## src/rtl/multicycle_control_fsm_if.sv

```systemverilog
// Control bundle between the multicycle sequencer and the fetch/datapath side.
// master = sequencer, slave = memory/IR/datapath side.
interface multicycle_control_fsm_if #(parameter int OPW = 4);
  logic           run;
  logic [OPW-1:0] opcode;
  logic           mem_ack;
  logic           mem_req;
  logic           esc_ir;
  logic           esc_cp;
  logic           esc_cond_cp;
  logic           ula_a;
  logic [1:0]     ula_b;
  logic [OPW-1:0] ula_op;
  logic [1:0]     fonte_cp;
  logic           esc_reg;
  logic           instr_done;
  logic           fault;

  modport master (
    input  run, opcode, mem_ack,
    output mem_req, esc_ir, esc_cp, esc_cond_cp, ula_a, ula_b, ula_op,
           fonte_cp, esc_reg, instr_done, fault
  );

  modport slave (
    output run, opcode, mem_ack,
    input  mem_req, esc_ir, esc_cp, esc_cond_cp, ula_a, ula_b, ula_op,
           fonte_cp, esc_reg, instr_done, fault
  );
endinterface

```

## src/rtl/multicycle_control_fsm.sv

```systemverilog
// Multicycle control unit: fetch over req/ack, decode, then execute/writeback,
// branch or jump. Outputs decode the registered state; fetch completion follows mem_ack.
module multicycle_control_fsm #(
  parameter int             OPW     = 4,
  parameter logic [OPW-1:0] ALU_ADD = '0,
  parameter logic [OPW-1:0] ALU_SUB = OPW'(1),
  parameter int             TIMEOUT = 15
) (
  input logic clk,
  input logic rst_n,
  multicycle_control_fsm_if.master bus
);

  typedef enum logic [3:0] {
    IDLE, FETCH, DECODE, EXEC_R, EXEC_I, WB, BRANCH, JUMP, FAULT
  } state_t;

  state_t         state;
  logic [3:0]     cnt;
  logic           fault_q;
  logic [OPW-1:0] op_q;

  function automatic state_t dec_next(input logic [OPW-1:0] op);
    case (op)
      4'd0, 4'd1, 4'd3, 4'd4, 4'd5:         dec_next = EXEC_R;
      4'd2, 4'd6, 4'd7, 4'd8, 4'd9, 4'd10: dec_next = EXEC_I;
      4'd11:                                dec_next = JUMP;
      4'd12:                                dec_next = BRANCH;
      default:                              dec_next = FETCH;
    endcase
  endfunction

  function automatic logic is_imm(input logic [OPW-1:0] op);
    is_imm = (dec_next(op) == EXEC_I);
  endfunction

  function automatic logic is_illegal(input logic [OPW-1:0] op);
    is_illegal = (dec_next(op) == FETCH);
  endfunction

  always_ff @(posedge clk or negedge rst_n) begin
    if (!rst_n) begin
      state   <= IDLE;
      cnt     <= '0;
      fault_q <= 1'b0;
      op_q    <= '0;
    end else begin
      case (state)
        IDLE:   if (bus.run) state <= FETCH;
        FETCH: begin
          // ack wins even on the last allowed wait cycle
          if (bus.mem_ack) begin
            state <= DECODE;
            cnt   <= '0;
          end else if (cnt == 4'(TIMEOUT)) begin
            state   <= FAULT;
            fault_q <= 1'b1;
            cnt     <= '0;
          end else begin
            cnt <= cnt + 4'd1;
          end
        end
        DECODE: begin
          op_q  <= bus.opcode;
          state <= dec_next(bus.opcode);
          if (is_illegal(bus.opcode)) fault_q <= 1'b1;
        end
        EXEC_R, EXEC_I:   state <= WB;
        WB, BRANCH, JUMP: state <= FETCH;
        FAULT:            state <= FAULT;
        default:          state <= IDLE;
      endcase
    end
  end

  always_comb begin
    bus.mem_req     = 1'b0;
    bus.esc_ir      = 1'b0;
    bus.esc_cp      = 1'b0;
    bus.esc_cond_cp = 1'b0;
    bus.ula_a       = 1'b0;
    bus.ula_b       = 2'b00;
    bus.ula_op      = '0;
    bus.fonte_cp    = 2'b00;
    bus.esc_reg     = 1'b0;
    bus.instr_done  = 1'b0;
    bus.fault       = fault_q;
    case (state)
      FETCH: begin
        bus.mem_req = 1'b1;
        bus.ula_b   = 2'b01;
        bus.ula_op  = ALU_ADD;
        bus.esc_ir  = bus.mem_ack;
        bus.esc_cp  = bus.mem_ack;
      end
      DECODE: begin
        bus.ula_b      = 2'b11;
        bus.ula_op     = ALU_ADD;
        bus.instr_done = is_illegal(bus.opcode);
      end
      EXEC_R: begin
        bus.ula_a  = 1'b1;
        bus.ula_op = op_q;
      end
      EXEC_I: begin
        bus.ula_a  = 1'b1;
        bus.ula_b  = 2'b10;
        bus.ula_op = op_q;
      end
      WB: begin
        bus.ula_a      = 1'b1;
        bus.ula_b      = is_imm(op_q) ? 2'b10 : 2'b00;
        bus.ula_op     = op_q;
        bus.esc_reg    = 1'b1;
        bus.instr_done = 1'b1;
      end
      BRANCH: begin
        bus.ula_a       = 1'b1;
        bus.ula_op      = ALU_SUB;
        bus.esc_cond_cp = 1'b1;
        bus.fonte_cp    = 2'b01;
        bus.instr_done  = 1'b1;
      end
      JUMP: begin
        bus.esc_cp     = 1'b1;
        bus.fonte_cp   = 2'b10;
        bus.instr_done = 1'b1;
      end
      default: ;
    endcase
  end

endmodule
```

## src/flat_wrapper.sv

```systemverilog
// flat-port wrapper written by rule: the top's interface ports become plain ports
module multicycle_control_fsm_flat 
#(
  parameter int             OPW     = 4,
  parameter logic [OPW-1:0] ALU_ADD = '0,
  parameter logic [OPW-1:0] ALU_SUB = OPW'(1),
  parameter int             TIMEOUT = 15
)
  (clk, rst_n, bus_run, bus_opcode, bus_mem_ack, bus_mem_req, bus_esc_ir, bus_esc_cp, bus_esc_cond_cp, bus_ula_a, bus_ula_b, bus_ula_op, bus_fonte_cp, bus_esc_reg, bus_instr_done, bus_fault);
  multicycle_control_fsm_if #(.OPW(OPW)) bus_i ();
  input logic clk;
  input logic rst_n;
  input wire logic [$bits(bus_i.run)-1:0] bus_run;
  input wire logic [$bits(bus_i.opcode)-1:0] bus_opcode;
  input wire logic [$bits(bus_i.mem_ack)-1:0] bus_mem_ack;
  output wire logic [$bits(bus_i.mem_req)-1:0] bus_mem_req;
  output wire logic [$bits(bus_i.esc_ir)-1:0] bus_esc_ir;
  output wire logic [$bits(bus_i.esc_cp)-1:0] bus_esc_cp;
  output wire logic [$bits(bus_i.esc_cond_cp)-1:0] bus_esc_cond_cp;
  output wire logic [$bits(bus_i.ula_a)-1:0] bus_ula_a;
  output wire logic [$bits(bus_i.ula_b)-1:0] bus_ula_b;
  output wire logic [$bits(bus_i.ula_op)-1:0] bus_ula_op;
  output wire logic [$bits(bus_i.fonte_cp)-1:0] bus_fonte_cp;
  output wire logic [$bits(bus_i.esc_reg)-1:0] bus_esc_reg;
  output wire logic [$bits(bus_i.instr_done)-1:0] bus_instr_done;
  output wire logic [$bits(bus_i.fault)-1:0] bus_fault;
  assign bus_i.run = bus_run;
  assign bus_i.opcode = bus_opcode;
  assign bus_i.mem_ack = bus_mem_ack;
  assign bus_mem_req = bus_i.mem_req;
  assign bus_esc_ir = bus_i.esc_ir;
  assign bus_esc_cp = bus_i.esc_cp;
  assign bus_esc_cond_cp = bus_i.esc_cond_cp;
  assign bus_ula_a = bus_i.ula_a;
  assign bus_ula_b = bus_i.ula_b;
  assign bus_ula_op = bus_i.ula_op;
  assign bus_fonte_cp = bus_i.fonte_cp;
  assign bus_esc_reg = bus_i.esc_reg;
  assign bus_instr_done = bus_i.instr_done;
  assign bus_fault = bus_i.fault;
  multicycle_control_fsm #(.OPW(OPW), .ALU_ADD(ALU_ADD), .ALU_SUB(ALU_SUB), .TIMEOUT(TIMEOUT)) u_core (.clk(clk), .rst_n(rst_n), .bus(bus_i));
endmodule
```

## config.mk

```make
export PLATFORM = asap7
export DESIGN_NAME = multicycle_control_fsm_flat
export DESIGN_NICKNAME = d
export VERILOG_FILES = /design/src/rtl/multicycle_control_fsm_if.sv /design/src/rtl/multicycle_control_fsm.sv /design/src/flat_wrapper.sv
export SDC_FILE = /design/constraint.sdc
export NUM_CORES = 1
export LEC_CHECK = 0
export BUFFER_PORTS_ARGS = -buffer_cell BUFx2_ASAP7_75t_R
export CAP_MARGIN = 20
export CORE_MARGIN = 1
export CORE_UTILIZATION = 49
export CORNER = WC
export DETAILED_ROUTE_END_ITERATION = 12
export PLACE_DENSITY_LB_ADDON = 0.05
export SLEW_MARGIN = 20
export SYNTH_ARGS = -nofsm -noshare
export SYNTH_HDL_FRONTEND = slang
export SYNTH_SLANG_ARGS = --single-unit
```

## constraint.sdc

```tcl
# times in ps, capacitances in fF
create_clock -name clk -period 300 [get_ports clk]
set_input_delay 45 -clock clk [delete_from_list [all_inputs] [get_ports clk]]
set_output_delay 45 -clock clk [all_outputs]
set_load 5 [all_outputs]
```

## asap7_excerpts/config.mk

```make
# From asap7/config.mk (excerpt)
# The design's config.mk overrides what is set with ?=.
export DONT_USE_CELLS          = *x1p*_ASAP7* *xp*_ASAP7*
export DONT_USE_CELLS          += SDF* ICG*
export IO_PLACER_H             ?= M4
export IO_PLACER_V             ?= M5
export MIN_ROUTING_LAYER       ?= M2
export MIN_CLK_ROUTING_LAYER   ?= M4
export MAX_ROUTING_LAYER       ?= M7
```

## asap7_excerpts/tech.lef

```lef
# From asap7/lef/asap7_tech_1x_201209.lef (excerpt)
LAYER M2
  TYPE ROUTING ;
  DIRECTION HORIZONTAL ;
  WIDTH 0.018 ;
  PITCH 0.045 0.036 ;
END M2
LAYER M3
  TYPE ROUTING ;
  DIRECTION VERTICAL ;
  PITCH 0.036 ;
  WIDTH 0.018 ;
END M3
LAYER M4
  TYPE ROUTING ;
  DIRECTION HORIZONTAL ;
  PITCH 0.048 ;
  WIDTH 0.024 ;
END M4
LAYER M5
  TYPE ROUTING ;
  DIRECTION VERTICAL ;
  PITCH 0.048 ;
  WIDTH 0.024 ;
END M5
LAYER M6
  TYPE ROUTING ;
  DIRECTION HORIZONTAL ;
  PITCH 0.064 ;
  WIDTH 0.032 ;
END M6
LAYER M7
  TYPE ROUTING ;
  DIRECTION VERTICAL ;
  PITCH 0.064 ;
  WIDTH 0.032 ;
  TYPE ROUTING ;
  DIRECTION VERTICAL ;
END M7
# From asap7/lef/asap7sc7p5t_28_R_1x_220121a.lef (excerpt)
SITE asap7sc7p5t
  CLASS CORE ;
  SIZE 0.054 BY 0.270 ;
END asap7sc7p5t
```

## asap7_excerpts/setRC.tcl

```tcl
# From asap7/setRC.tcl (excerpt)
# Resistance in kohm and capacitance in fF, per um of wire. Final timing uses extracted values instead.
set_layer_rc -layer M2 -resistance 4.62311E-02 -capacitance 1.84542E-01
set_layer_rc -layer M3 -resistance 3.63251E-02 -capacitance 1.53955E-01
set_layer_rc -layer M4 -resistance 2.03083E-02 -capacitance 1.89434E-01
set_layer_rc -layer M5 -resistance 1.93005E-02 -capacitance 1.71593E-01
set_layer_rc -layer M6 -resistance 1.18619E-02 -capacitance 1.76146E-01
set_layer_rc -layer M7 -resistance 1.25311E-02 -capacitance 1.47030E-01
set_wire_rc -signal -resistance 3.23151E-02 -capacitance 1.73323E-01
set_wire_rc -clock -resistance 5.13971E-02 -capacitance 1.44549E-01
```

## asap7_excerpts/cells.lib

```liberty
/* Excerpt of the cell library that the flow read, with its values unchanged. Cells: for some kinds
   of gate, the type with the most instances after synthesis of run 1. Some cells of the worst setup
   path after synthesis of run 1 are included. Delay tables are given for some arcs of that path,
   cut to the rows and columns near its slews and loads. The other tables are samples, cut to their
   first index points. All files have the units and conditions of the first. Other cells, attributes
   and tables are omitted. */
/* asap7/lib/NLDM/asap7sc7p5t_AO_RVT_SS_nldm_211120.lib.gz */
library (asap7sc7p5t_AO_RVT_SS_nldm_211120) {
  delay_model : table_lookup;
  capacitive_load_unit (1,ff);
  leakage_power_unit : "1pW";
  time_unit : "1ps";
  voltage_unit : "1V";
  nom_temperature : 100;
  nom_voltage : 0.63;
  operating_conditions (PVT_0P63V_100C) {
    process : 1;
    temperature : 100;
    voltage : 0.63;
  }
  power_lut_template (power_template_7x7_x1) {
    variable_1 : input_transition_time;
    variable_2 : total_output_net_capacitance;
  }
  cell (AO21x1_ASAP7_75t_R) {
    area : 0.08748;
    leakage_power () {
      value : 1595.57;
    }
    pin (Y) {
      direction : output;
      function : "(A1 * A2) + (B)";
      max_capacitance : 46.08;
      internal_power () {
        related_pin : "B";
        when : "(!A1 * !A2)";
        rise_power (power_template_7x7_x1) {
          index_1 ("5, 10, 20");
          index_2 ("0.72, 1.44");
          values ( \
            "0.0825674, 0.085276", \
            "0.0801757, 0.0829891", \
            "0.0757783, 0.0782676" \
          );
        }
      }
    }
    pin (A1) {
      direction : input;
      capacitance : 0.514506;
    }
    pin (A2) {
      direction : input;
      capacitance : 0.528252;
    }
    pin (B) {
      direction : input;
      capacitance : 0.529141;
    }
  }
}
/* asap7/lib/NLDM/asap7sc7p5t_INVBUF_RVT_SS_nldm_220122.lib.gz */
library (asap7sc7p5t_INVBUF_RVT_SS_nldm_211120) {
  lu_table_template (delay_template_7x7_x1) {
    variable_1 : input_net_transition;
    variable_2 : total_output_net_capacitance;
  }
  cell (BUFx6f_ASAP7_75t_R) {
    area : 0.1458;
    pin (Y) {
      direction : output;
      function : "A";
      max_capacitance : 184.32;
      timing () {
        related_pin : "A";
        timing_sense : positive_unate;
        timing_type : combinational;
        cell_rise (delay_template_7x7_x1) {
          index_1 ("40, 80");
          index_2 ("2.88, 5.76, 11.52");
          values ( \
            "32.6793, 36.4116, 43.1712", \
            "41.9632, 45.89, 52.7456" \
          );
        }
      }
    }
    pin (A) {
      direction : input;
      capacitance : 1.11924;
    }
  }
  cell (INVx1_ASAP7_75t_R) {
    area : 0.04374;
    leakage_power () {
      value : 707.158;
    }
    pin (Y) {
      direction : output;
      function : "!A";
      max_capacitance : 46.08;
      timing () {
        related_pin : "A";
        timing_sense : negative_unate;
        timing_type : combinational;
        cell_rise (delay_template_7x7_x1) {
          index_1 ("20, 40, 80");
          index_2 ("1.44, 2.88, 5.76");
          values ( \
            "20.0288, 29.3156, 47.7034", \
            "26.8262, 36.9058, 55.3468", \
            "36.0015, 49.924, 70.5385" \
          );
        }
        cell_fall (delay_template_7x7_x1) {
          index_1 ("10, 20, 40");
          index_2 ("0.72, 1.44, 2.88");
          values ( \
            "10.0385, 13.475, 20.5114", \
            "13.3213, 17.2632, 24.2587", \
            "17.9629, 23.5335, 31.9242" \
          );
        }
      }
    }
    pin (A) {
      direction : input;
      capacitance : 0.578766;
    }
  }
}
/* asap7/lib/NLDM/asap7sc7p5t_SEQ_RVT_SS_nldm_220123.lib */
library (asap7sc7p5t_SEQ_RVT_SS_nldm_220123) {
  lu_table_template (delay_template_7x7) {
    variable_1 : input_net_transition;
    variable_2 : total_output_net_capacitance;
  }
  power_lut_template (passive_power_template_7x1) {
    variable_1 : input_transition_time;
  }
  cell (DFFASRHQNx1_ASAP7_75t_R) {
    area : 0.37908;
    leakage_power () {
      value : 4004.39;
    }
    pin (QN) {
      direction : output;
      function : "IQN";
      max_capacitance : 46.08;
      timing () {
        related_pin : "CLK";
        timing_sense : non_unate;
        timing_type : rising_edge;
        cell_rise (delay_template_7x7) {
          index_1 ("5, 10, 20");
          index_2 ("2.88, 5.76");
          values ( \
            "97.0244, 119.339", \
            "98.8772, 121.191", \
            "102.605, 124.919" \
          );
        }
      }
    }
    pin (CLK) {
      direction : input;
      capacitance : 0.433982;
      internal_power () {
        when : "(!D * !RESETN * !SETN * !QN)";
        rise_power (passive_power_template_7x1) {
          index_1 ("5, 10");
          values ( \
            "0.212268, 0.210696" \
          );
        }
      }
    }
    pin (D) {
      direction : input;
      capacitance : 0.527811;
    }
    pin (RESETN) {
      direction : input;
      capacitance : 0.704025;
    }
    pin (SETN) {
      direction : input;
      capacitance : 1.02641;
    }
    ff (IQN,IQNN) {
      clear : "!SETN";
      clocked_on : "CLK";
      next_state : "!D";
      preset : "!RESETN";
    }
  }
}
/* asap7/lib/NLDM/asap7sc7p5t_SIMPLE_RVT_SS_nldm_211120.lib.gz */
library (asap7sc7p5t_SIMPLE_RVT_SS_nldm_211120) {
  lu_table_template (delay_template_7x7_x1) {
    variable_1 : input_net_transition;
    variable_2 : total_output_net_capacitance;
  }
  cell (AND2x2_ASAP7_75t_R) {
    area : 0.08748;
    leakage_power () {
      value : 2258.46;
    }
    pin (Y) {
      direction : output;
      function : "(A * B)";
      max_capacitance : 92.16;
    }
    pin (A) {
      direction : input;
      capacitance : 0.447496;
    }
    pin (B) {
      direction : input;
      capacitance : 0.490388;
    }
  }
  cell (OR4x2_ASAP7_75t_R) {
    area : 0.11664;
    pin (Y) {
      direction : output;
      function : "(A) + (B) + (C) + (D)";
      max_capacitance : 92.16;
      timing () {
        related_pin : "B";
        timing_sense : positive_unate;
        timing_type : combinational;
        cell_fall (delay_template_7x7_x1) {
          index_1 ("10, 20, 40");
          index_2 ("1.44, 2.88");
          values ( \
            "68.2068, 75.5472", \
            "70.0432, 77.3564", \
            "73.9516, 81.2867" \
          );
        }
      }
    }
    pin (A) {
      direction : input;
      capacitance : 0.552405;
    }
    pin (B) {
      direction : input;
      capacitance : 0.507768;
    }
    pin (C) {
      direction : input;
      capacitance : 0.505396;
    }
    pin (D) {
      direction : input;
      capacitance : 0.523285;
    }
  }
}
```

# Word-level counts from Yosys, hierarchy flattened
# Memories as Yosys holds them, arrays and structs flattened.
# Cells that the tools add are included.
# Widths: inputs -> output; s select.
# classes
addsub	1
n_eq_ne	17
n_mux	24
reduce_logical	8
# op_table
op	count
$mux 4	8
$pmux 4 s6	1
$eq 4x3->1 const B	5
$eq 4x1->1 const B	3
$eq 4x2->1 const B	2
$eq 4x4->1 const B	2
$mux 1	8
$pmux 2 s4	1
$pmux 4 s2	1
$pmux 1 s2	3
$reduce_or 3->1	2
$add 4x1->4 const B	1
$logic_not 4->1	1
$ne 2x1->1 const B	2
$ne 2x2->1 const B	2
$pmux 2 s2	1
$reduce_and 4->1	1
$reduce_or 4->1	1
$ne 3x2->1 const B	1
$mux 2	1
$reduce_and 2->1	1
$reduce_bool 2->1	1
$reduce_or 2->1	1
# word_totals
regBits	13
out_inout_bits	16
n_memories	4
romBits	192
in_bits	8
wordCells	58
# memory_table
memory	depth	word_bits	rd	rd_clocked_by_memory_dff	wr	line_no	source
(no name shown)	16	3	1	0	0	multicycle_control_fsm.sv:24	case (op)
(no name shown)	16	3	1	0	0	multicycle_control_fsm.sv:24	
(no name shown)	16	3	1	0	0	multicycle_control_fsm.sv:24	
(no name shown)	16	3	1	0	0	multicycle_control_fsm.sv:24	

# Logic depth before layout (Yosys ltp)
# Gate-level depths: netlist of run 1.
# logic_depth
ltp_word	5
depth_mapped	6
depth_no_buf	4

# Least setup slack after synthesis of run 1
# OpenSTA, ideal clock, no wires.
# synth_path
kind	reg2out
from	register u_core.state[3]
to	output bus_fonte_cp[0]
path_slack_ps	-85.6
stages_incl_launch_ff	6
arrival_time_ps	340.6
required_time_ps	255.0
n_path_buf	2
path_cell_list	DFFASRHQNx1 BUFx6f INVx1 OR4x2 INVx1 BUFx2
# synth_between
elab_chain_len	2
elab_cells_between_ends	3
cone_classes	eq/ne: 2; mux: 1
# synth_rtl
item	line_no	source
from (decl)	multicycle_control_fsm.sv:18	state_t state;
from (signal assigned)	multicycle_control_fsm.sv:65	state <= dec_next(bus.opcode);
$eq 4x3->1	multicycle_control_fsm.sv:88	case (state)
$pmux 2 s2 *	multicycle_control_fsm.sv:88	
to (decl)	flat_wrapper.sv:23	output wire logic [$bits(bus_i.fonte_cp)-1:0] bus_fonte_cp;
# Mark *: on every way between the ends. The rest lies on a longest branch, timed or not.

# Worst setup path in the final report of run 1
# layout_path
from	register u_core.state[1]
to	output bus_ula_op[0]
# layout_between
elab_chain_len	3
elab_cells_between_ends	6
cone_classes	eq/ne: 4; mux: 1; reduce/logical: 1
# layout_rtl
item	line_no	source
$eq 4x2->1 or $eq 4x3->1 (tied branches)	multicycle_control_fsm.sv:88	
$reduce_or 3->1 (no source line)	n/a	
$pmux 4 s2 *	multicycle_control_fsm.sv:88	
to (decl)	flat_wrapper.sv:22	output wire logic [$bits(bus_i.ula_op)-1:0] bus_ula_op;
# Marks and branches as above.

# Cells and area after synthesis of run 1, for the excerpt's cell types
# synth_cells_by_type
cell_type	count	area_um2
INVx1	14	0.612
DFFASRHQNx1	13	4.928
AO21x1	11	0.962
AND2x2	8	0.700
BUFx6f	5	0.729
OR4x2	1	0.117
types not in the excerpt (27)	61	6.809
total	113	14.857

# Worst setup path after synthesis of run 1, arc by arc
# OpenSTA, ideal clock, no wires.
# synth_path_start
kind	reg2out
launch_clock_arrival_ps	0.0
# synth_arcs
cell_type	pins	edges	input_slew_ps	fanout	load_cap_fF	arc_delay_ps
DFFASRHQNx1	CLK to QN	rise to rise	0.0	2	3.03	96.3
BUFx6f	A to Y	rise to rise	64.2	10	5.53	41.8
INVx1	A to Y	rise to fall	21.1	2	1.02	15.3
OR4x2	B to Y	fall to fall	15.7	3	2.64	75.3
INVx1	A to Y	fall to rise	34.7	2	5.51	51.7
BUFx2	A to Y	rise to rise	83.1	1	5.00	60.1
# synth_capture
arrival_time_ps	340.6
required_time_ps	255.0
path_slack_ps	-85.6

==> results of run 1 <==
power groups by stage:
| stage | logic [mW] | registers [mW] | clock network (mW) |
|---|---|---|---|
| 2_1_floorplan | 0.208 | 0.0788 | 0 |
| 3_3_place_gp | 0.263 | 0.0767 | 0 |
| 3_5_place_dp | 0.264 | 0.0771 | 0 |
| 4_1_cts | 0.335 | 0.0761 | 0.0242 |
| 5_1_grt | 0.356 | 0.0773 | 0.0259 |
| 6_report | 0.346 | 0.0762 | 0.0241 |
what timing repair did:
| action | in CTS | in global routing |
|---|---|---|
| setup buffers | 15 | 4 |
| endpoints found under the hold margin | 13 | 0 |
| cloned | 0 | 0 |
| endpoints found under the setup margin | 28 | 28 |
| hold buffers | 1 | 0 |
| resized for setup | 63 | 8 |
| pin swaps | 20 | 12 |
sequential cells by signal, indices dropped and copies added (netlist names):
| signal | flops |
|---|---|
| u_core.cnt | 4 |
| u_core.bus.fault | 1 |
| u_core.op_q | 4 |
| u_core.state | 4 |
path summary, 6_finish.rpt:
check                                 startpoint  cells past startpoint                to
worst max-delay path             u_core.state[1]                      7     bus_ula_op[0]
worst min-delay path                       rst_n                      2    u_core.op_q[0]
worst max register to register   u_core.state[2]                      8     u_core.cnt[1]
worst min register to register  u_core.bus.fault                      2  u_core.bus.fault
max in group asynchronous                  rst_n                      2  u_core.bus.fault
min in group clk                   bus_opcode[0]                      2    u_core.op_q[0]
layer usage:
layer  wire length [um]  vias to the layer above  global-route usage (%)
M1                    -                      543                       -
M2                  118                      760                    15.8
M3                  183                       88                    16.0
M4                   37                       15                    2.47
M5                   12                        0                    3.26
M6                    0                        0                       0
M7                    0                        -                       0
cells in the final DEF (no fill, tap or decap), types with 2 or more instances in the layout:
cell	Yosys	final
BUFx2	1	47
BUFx6f	5	26
DFFASRHQNx1	13	13
TIEHIx1	1	13
INVx1	14	11
AO21x1	11	8
AND2x2	8	7
OAI21x1	7	7
BUFx3	0	7
OA21x2	6	6
NOR2x2	0	5
NAND2x1	6	5
OR3x1	5	5
OA211x2	4	4
AO21x2	0	3
INVx5	1	2
AND4x2	2	2
INVx3	0	2
AND3x1	3	2
NAND2x2	1	2
OR4x1	2	2
NOR2x1	7	2
BUFx12f	2	2
metrics by stage:
| step | cell area [um^2] | std cells |
|---|---|---|
| 2_1_floorplan | 16.0 | 125 |
| 3_3_place_gp | 20.6 | 217 |
| 3_5_place_dp | 20.6 | 217 |
| 4_1_cts | 24.1 | 237 |
| 5_1_grt | 24.5 | 239 |
| 6_report | 24.5 | 239 |
logic make-up after synthesis:
group | synth area share (%)
AOI/OAI and AO/OA | 25.3
xor gates and xnor gates | 1.08
buffers and inverters | 14.1
DFF | 33.2
other | 0.294
and+or+nand+nor | 26.0
layout make-up:
cell class,count,share of cell area (%)
Multi-Input combinational cell,75,35.0
Timing Repair Buffer,78,32.9
Sequential cell,13,20.1
Tap cell,40,4.76
Inverter,16,3.75
Tie cell,13,2.32
Clock buffer,4,1.19
==> metrics.md, run 1 <==
| Metric | Value |
|---|---|
| Outcome | `finished, violations left` |
| Failing checks | `setup timing` |
| Reg2Reg Setup Slack | `-76 ps` |
| Clock Path Buffers | `2` |
| Relative slew margins | `71.9%` |
| Crit path max-delay cell type | `DFFASRHQNx1` |
| Initial Util | `50.4%` |
| Leakage | `368 nW` |
| Flop pwr share | `17.1%` |
| HPWL after DPL | `243 um` |
| Critical Path, Cell by Cell | `BUFx6f > NOR2x2 > AND2x4 > OAI21x1 > BUFx6f > OAI21x1 > BUFx3` |
| Largest net degree at the start of global routing | `14` |
| Die Y | `7.51 um` |
| Clock power frac | `5.4%` |
| RSZ-0062 raised after global routing | `yes` |
| Synth top area cells | `DFFASRHQNx1, AO21x1, OAI21x1` |
| Ys flop type | `DFFASRHQNx1` |
| Period minus WS final | `425 ps` |
| Num rows | `20` |
| Slew @ Worst Pin | `89.8 ps` |
| Min Hold Slack | `3.85 ps` |
| Peak supply drop | `11,700 uV` |
| CTS clk-pin slew, worst paths | `38 ps` |
| Count of different cell masters after synthesis | `33` |
| H-tree depth | `1` |
| MaxCap Viol Count | `0` |
| Fin util | `83.3%` |
| CTS tree | `built` |
| CTS Root Cell | `BUFx2` |
| Required @ worst endpoint | `255 ps` |
| Mean number of vias per cell | `5.88` |
| CP Capture Type | `output pin` |
| FILL cells | `140` |
| Share of power burned in combinational logic | `77.5%` |
| First drt pass iteration count | `2` |
| IO Count | `24` |
| Final setup violation count | `28` |
| Count leader, synth | `INVx1` |
| Sequential cell area fraction in the yosys report | `33.2%` |
| Detail Route Antenna Nets | `0` |
| Slew Viols, Final | `0` |
| Startpoint type of the worst setup path | `flop` |
| Critical Path Max Stage Delay | `119 ps` |
| Number of global-route vias before repair | `1,303` |
| Power Internal | `0.267 mW` |
| Critical path arrival | `380 ps` |
| Worst Skew | `4.00 ps` |
| Final nets | `208` |
| FF/Latch Area | `4.93 um^2` |
| Later-pin clock latency in the skew report | `62 ps` |
| Crit path max-delay family | `flip-flops` |
| Diodes inserted | `0` |
| Max Fclk | `2.35 GHz` |
| GRT Residual Overflow | `0` |
| Initial detailed-routing violation count | `25` |
| Final hold violation count | `0` |
| Crit Path Class | `reg2out` |
| Die Area | `56.3 um^2` |
| Routed len/inst | `1.47 um` |
| Share of the synthesized area in the top cell type | `33.2%` |
| Die X | `7.51 um` |
| Tot GR Track Use | `7.70%` |
| Drt total wl | `352 um` |
| # DRC | `0` |
| Share of layout cells above drive strength 1 | `63.8%` |
| Gate Count Post-Synth | `113` |
| Switching share of power | `40.1%` |
| DR vias | `1,406` |
| Cell taking the most area after synthesis | `DFFASRHQNx1` |
| Setup ws final | `-125 ps` |
| Register bit count reported by yosys | `13` |
| Hold WC Path Type | `in2async` |
| Multi-input gate area | `8.59 um^2` |
| Psw | `0.179 mW` |
| Power per Cell Area | `18,200 mW/mm^2` |
| IO buf count | `23` |
| Mapped Area | `14.9 um^2` |
| Async SR Flop Fraction | `100%` |
| Max FO, Critical Path | `6` |
| Final setup TNS | `-2380 ps` |
| Sinks on Clock Net | `13` |
| Area growth syn-to-layout | `65.1%` |
| Global-route wire length before repair | `564 um` |
| Post-Syn Area per Cell | `0.131 um^2` |
| CP Buf/Inv Count | `3` |
| Synth warn | `1` |
| Routability cong. | `0.505` |
| Synth cell count leaders | `INVx1, DFFASRHQNx1, AO21x1` |
| Area of the core | `29.5 um^2` |
| Pre-CTS setup slack | `-85.0 ps` |
| PnR Total Power | `0.446 mW` |
| Period utilization | `142%` |
| Cts bufs inserted | `3` |
(Power assumes the default switching activity.)
==> inputs of run 2 (changes only) <==
CORE_UTILIZATION = 55   (was 49)
SKIP_LAST_GASP = 1   (was unset)
clock period = 458 ps   (was 300 ps; I/O delays follow)
==> run 2 against run 1 <==
The flow now finishes without violations; hold slack better by 4.0 ps; largest power group unchanged; flip-flop and latch count did not move; final cell count is 18% lower; sequential share of layout area is 6.1 points higher; utilization shrank 7.7 points; clock power decreased by 37%; critical path depth decreased by 3; clock skew about the same; first-iteration DRC count grew 8.0%; global-route usage decreased by 0.22 points.
==> metrics.md, run 2 (synthesis results as in run 1) <==
| Metric | Value |
|---|---|
| Outcome | `completed` |
| CTS Root Cell | `BUFx2` |
| Number of global-route vias before repair | `1,084` |
| IO buf count | `23` |
| DR vias | `1,191` |
| Commonest non-fill, non-tap cell in the layout | `BUFx2` |
| Placed cell areas | `17.1 um^2` |
| CTS clk-pin slew, worst paths | `36 ps` |
| Power per Cell Area | `11,600 mW/mm^2` |
| Initial Util | `59.6%` |
| Area of the core | `24.9 um^2` |
| Num rows | `18` |
| MaxCap Viol Count | `0` |
| Global-route wire length before repair | `492 um` |
| Initial detailed-routing violation count | `27` |
| M3 Wirelength | `143 um` |
| Die Y | `7.20 um` |
| Share of layout cells above drive strength 1 | `47.2%` |
| Slew Viols, Final | `0` |
| Routed len/inst | `1.55 um` |
| Peak supply drop | `5580 uV` |
| Pre-CTS setup slack | `55.2 ps` |
| # DRC | `0` |
| WL M2 | `111 um` |
| Final nets | `170` |
| Busiest metal layer after global routing | `M2` |
| GR Util M4 | `3.52%` |
| Die X | `7.20 um` |
| Slew @ Worst Pin | `97.7 ps` |
| Tot GR Track Use | `7.48%` |
| Relative slew margins | `69.5%` |
| Max Fclk | `2.21 GHz` |
| CP Buf/Inv Count | `1` |
| Leakage | `217 nW` |
| Sinks on Clock Net | `13` |
| CTS tree | `built` |
| M4 WL | `44 um` |
| Hold Buf Count CTS | `0` |
| CP Capture Type | `output pin` |
| Period minus WS final | `453 ps` |
| Largest net degree at the start of global routing | `14` |
| Required @ worst endpoint | `389 ps` |
| Final hold violation count | `0` |
| Mean number of vias per cell | `6.05` |
| Diodes inserted | `0` |
| Cts bufs inserted | `3` |
| HPWL after DPL | `225 um` |
| FILL cells | `131` |
| Most frequent cells in the layout | `BUFx2, INVx1, DFFASRHQNx1, TIEHIx1, AO21x1` |
| Post-route non-filler standard cell count | `197` |
| Routability cong. | `0.499` |
| Crit path max-delay family | `flip-flops` |
| PnR Total Power | `0.218 mW` |
| Placed Cells incl. Taps | `180` |
| Hold WC Path Type | `in2async` |
| Setup ws final | `5.36 ps` |
| Clock Path Buffers | `2` |
| GRT Residual Overflow | `0` |
| Crit Path Class | `reg2out` |
| Detail Route Antenna Nets | `0` |
| Period utilization | `98.8%` |
| Non-Filler Cell Area, Final | `18.8 um^2` |
| Critical path arrival | `384 ps` |
| GRT M2 Usage | `17.0%` |
| Worst Skew | `4.02 ps` |
| Startpoint type of the worst setup path | `flop` |
| Area growth syn-to-layout | `26.8%` |
| GRT M3 Usage | `14.0%` |
| Die Area | `51.8 um^2` |
| Biggest regs | `u_core.cnt: 4 flops, u_core.op_q: 4 flops, u_core.state: 4 flops` |
| Drt total wl | `305 um` |
| IO Count | `24` |
| Critical Path, Cell by Cell | `AND5x2 > OA211x2 > AO21x1 > BUFx3` |
| Max FO, Critical Path | `6` |
| H-tree depth | `1` |
| Later-pin clock latency in the skew report | `60 ps` |
| Crit path max-delay cell type | `DFFASRHQNx1` |
| First drt pass iteration count | `3` |
| Final setup violation count | `0` |
| Critical Path Max Stage Delay | `128 ps` |
run 2: changes by cell type in the layout (fill, tap and decap cells not counted), moves of 2 or more:
cell,previous run,this run
INVx3,2,0
BUFx6f,26,3
AO21x2,3,0
NOR2x2,5,0
NOR2x1,2,7
BUFx3,7,9
BUFx2,47,32
AO21x1,8,11
INVx1,11,14
BUFx12f,2,0
run 2: worst paths after layout:
check / from / to / slack, ps / cells after the start
worst max-delay path: u_core.state[3] / bus_instr_done / 5 / 4
worst min-delay path: rst_n / u_core.cnt[1] / 8 / 1
worst max register to register: u_core.state[3] / u_core.state[2] / 63 / 5
worst min register to register: u_core.cnt[3] / u_core.cnt[3] / 87 / 1
max in group asynchronous: rst_n / u_core.state[0] / 422 / 1
min in group clk: bus_opcode[0] / u_core.op_q[0] / 51 / 2
run 2: cell type report:
type | count | area (um^2) | area share [%]
clock buffer | 4 | 0.292 | 1.55
multi-input combinational | 75 | 7.96 | 42.3
tap | 36 | 1.05 | 5.57
sequential | 13 | 4.93 | 26.2
timing repair buffer | 40 | 3.27 | 17.3
inverter | 16 | 0.773 | 4.10
tie | 13 | 0.569 | 3.02
run 2: per-stage QoR:
step / hold slack, ps / TNS (ps) / util [%]
3_3_place_gp: 84.2 / 0 / 68.5
5_1_grt: 6.79 / -3.15 / 75.6
4_1_cts: 8.99 / 0 / 71.5
6_report: 7.88 / 0 / 75.6
3_5_place_dp: 84.9 / 0 / 68.5
2_1_floorplan: 40.5 / 0 / -
run 2: power breakdown:
group	switching [mW]	internal, mW
sequential	0.0120	0.0413
combinational	0.0775	0.0717
clock	0.00833	0.00689
total	0.0979	0.120
run 2: timing repair:
item,CTS,global route
cloned,0,0
setup endpoints to repair,11,11
pin swaps,1,3
setup buffers,5,8
endpoints found under the hold margin,0,0
gates resized for setup,1,10
run 2: metal layers:
metal	vias up	part of all wire, %
M2	634	36
M4	8	14
M3	82	47
M1	467	-
M7	-	0
M5	0	2.0
M6	0	0
run 2: worst reg2reg max path: cells and delay by family, from the launching register on:
family,cells,stage delay [ps]
flip-flops,1,122
buffers and inverters,1,57
AO/OA/AOI/OAI,2,97
AND/OR/NAND/NOR,2,114
==> inputs of run 3 (changes only) <==
MAX_ROUTING_LAYER = M5   (was unset)
PLACE_DENSITY_LB_ADDON = 0.08   (was 0.05)
==> run 3 against run 2 <==
The run now ends with setup timing unresolved; final cell count is 1.0% higher; combinational power about the same; sequential power is essentially flat; clock-buffer cell count unchanged; setup slack got worse by 7.4 ps; global-route usage rose by 2.5 points; register-to-register slack improved by 11 ps; non-clock buffer count up 2; critical path depth is 2 higher; largest power group unchanged; highest routed layer unchanged.
==> metrics.md, run 3 (synthesis results as in run 1) <==
| Metric | Value |
|---|---|
| Outcome | `finished, violations left` |
| Clock power frac | `7.0%` |
| Clock Path Buffers | `2` |
| Startpoint type of the worst setup path | `flop` |
| Period minus WS final | `460 ps` |
| Diodes inserted | `0` |
| Tot GR Track Use | `10.0%` |
| Cts bufs inserted | `3` |
| Number of global-route vias before repair | `1,137` |
| Later-pin clock latency in the skew report | `61 ps` |
| Worst Skew | `4.33 ps` |
| H-tree depth | `1` |
| Die Y | `7.20 um` |
| Num rows | `18` |
| Failing checks | `setup timing` |
| Max FO, Critical Path | `7` |
| Global-route wire length before repair | `495 um` |
| Share of power burned in combinational logic | `68.7%` |
| PnR Total Power | `0.219 mW` |
| Commonest non-fill, non-tap cell in the layout | `BUFx2` |
| Area growth syn-to-layout | `25.7%` |
| Final setup violation count | `2` |
| Period utilization | `100%` |
| # DRC | `0` |
| CTS Root Cell | `BUFx2` |
| Sinks on Clock Net | `13` |
| Routed len/inst | `1.55 um` |
| Hold WC Path Type | `in2async` |
| CTS clk-pin slew, worst paths | `37 ps` |
| Required @ worst endpoint | `389 ps` |
| Final hold violation count | `0` |
| CP Capture Type | `output pin` |
| Relative slew margins | `69.4%` |
| Slew @ Worst Pin | `97.9 ps` |
| IO buf count | `23` |
| Flop pwr share | `24.3%` |
| Psw | `0.0986 mW` |
| Hold Buf Count CTS | `0` |
| Crit Path Class | `reg2out` |
| Setup ws final | `-2.00 ps` |
| Switching share of power | `45.0%` |
| Largest net degree at the start of global routing | `14` |
| Drt total wl | `309 um` |
| Critical path arrival | `391 ps` |
| HPWL after DPL | `229 um` |
| DR vias | `1,206` |
| CTS tree | `built` |
| Leakage | `212 nW` |
| Biggest regs | `u_core.cnt: 4 flops, u_core.op_q: 4 flops, u_core.state: 4 flops` |
| Final setup TNS | `-2.18 ps` |
| MaxCap Viol Count | `0` |
| Mean number of vias per cell | `6.06` |
| Routability cong. | `0.588` |
| IO Count | `24` |
| First drt pass iteration count | `3` |
| Most frequent cells in the layout | `BUFx2, INVx1, DFFASRHQNx1, TIEHIx1, AO21x1` |
| Share of layout cells above drive strength 1 | `47.2%` |
| Area of the core | `24.9 um^2` |
| Max Fclk | `2.17 GHz` |
| Power Internal | `0.120 mW` |
| Initial detailed-routing violation count | `33` |
| Initial Util | `59.6%` |
| Die X | `7.20 um` |
| Final nets | `172` |
| Detail Route Antenna Nets | `0` |
| Power per Cell Area | `11,700 mW/mm^2` |
| Die Area | `51.8 um^2` |
| Peak supply drop | `5740 uV` |
| RSZ-0062 raised after global routing | `yes` |
| GRT Residual Overflow | `0` |
| Slew Viols, Final | `0` |
[run 3: changes by cell type in the layout (fill, tap and decap cells not counted)]
cell / change
AND5x2: -1
BUFx3: -4
AND5x1: +1
BUFx6f: -1
BUFx2: +7
[run 3: path summary, 6_finish.rpt]
kind / startpoint / endpoint / slack (ps) / depth (start not counted)
worst max register to register: u_core.state[3] / u_core.state[3] / 74 / 5
worst max-delay path: u_core.state[1] / bus_ula_op[3] / -2 / 6
worst min register to register: u_core.cnt[3] / u_core.cnt[3] / 89 / 1
worst min-delay path: rst_n / u_core.state[1] / 7 / 1
max in group asynchronous: rst_n / u_core.cnt[1] / 423 / 1
min in group clk: bus_opcode[0] / u_core.op_q[0] / 54 / 2
[run 3: critical path: stages, from the launching register on]
cell,delay (ps)
DFFASRHQNx1,98
BUFx3,44
NOR2x1,22
AND2x2,35
OAI21x1,51
NOR2x1,35
BUFx3,42
[run 3: layout make-up]
class	count	area, um^2
multi-input combinational	75	7.79
fill	138	6.25
sequential	13	4.93
timing repair buffer	42	3.28
tap	36	1.05
inverter	16	0.773
tie	13	0.569
clock buffer	4	0.292
[run 3: per-layer routing]
layer	part of all wire [%]	wire length, um	track usage [%]
M5	2.3	7	2.26
M6	0	0	-
M7	0	0	-
M2	37	113	16.7
M4	11	34	2.38
M3	50	154	16.1
[run 3: metrics by stage]
step	cells	area [um^2]	util (%)	setup WS [ps]	hold WS, ps
floorplan	125	15.4	-	48.7	40.5
global route	199	18.7	74.9	-16.6	5.74
finish	199	18.7	74.9	-2.00	6.89
global placement	181	17.1	68.8	53.6	84.1
detailed placement	181	17.1	68.8	50.4	84.5
CTS	191	18.0	72.3	0.497	7.64
[run 3: power by group through the flow]
stage	logic, mW	registers, mW	clock network [mW]
finish	0.150	0.0533	0.0154
floorplan	0.129	0.0510	0
global placement	0.129	0.0566	0
detailed placement	0.129	0.0569	0
CTS	0.141	0.0533	0.0155
global route	0.156	0.0544	0.0169
[run 3: timing repair]
action                                  in CTS  in global routing
endpoints found under the setup margin       9                  8
endpoints found under the hold margin        0                  0
setup buffers                                6                  8
gates resized for setup                      1                  4
pin swaps                                    2                  2
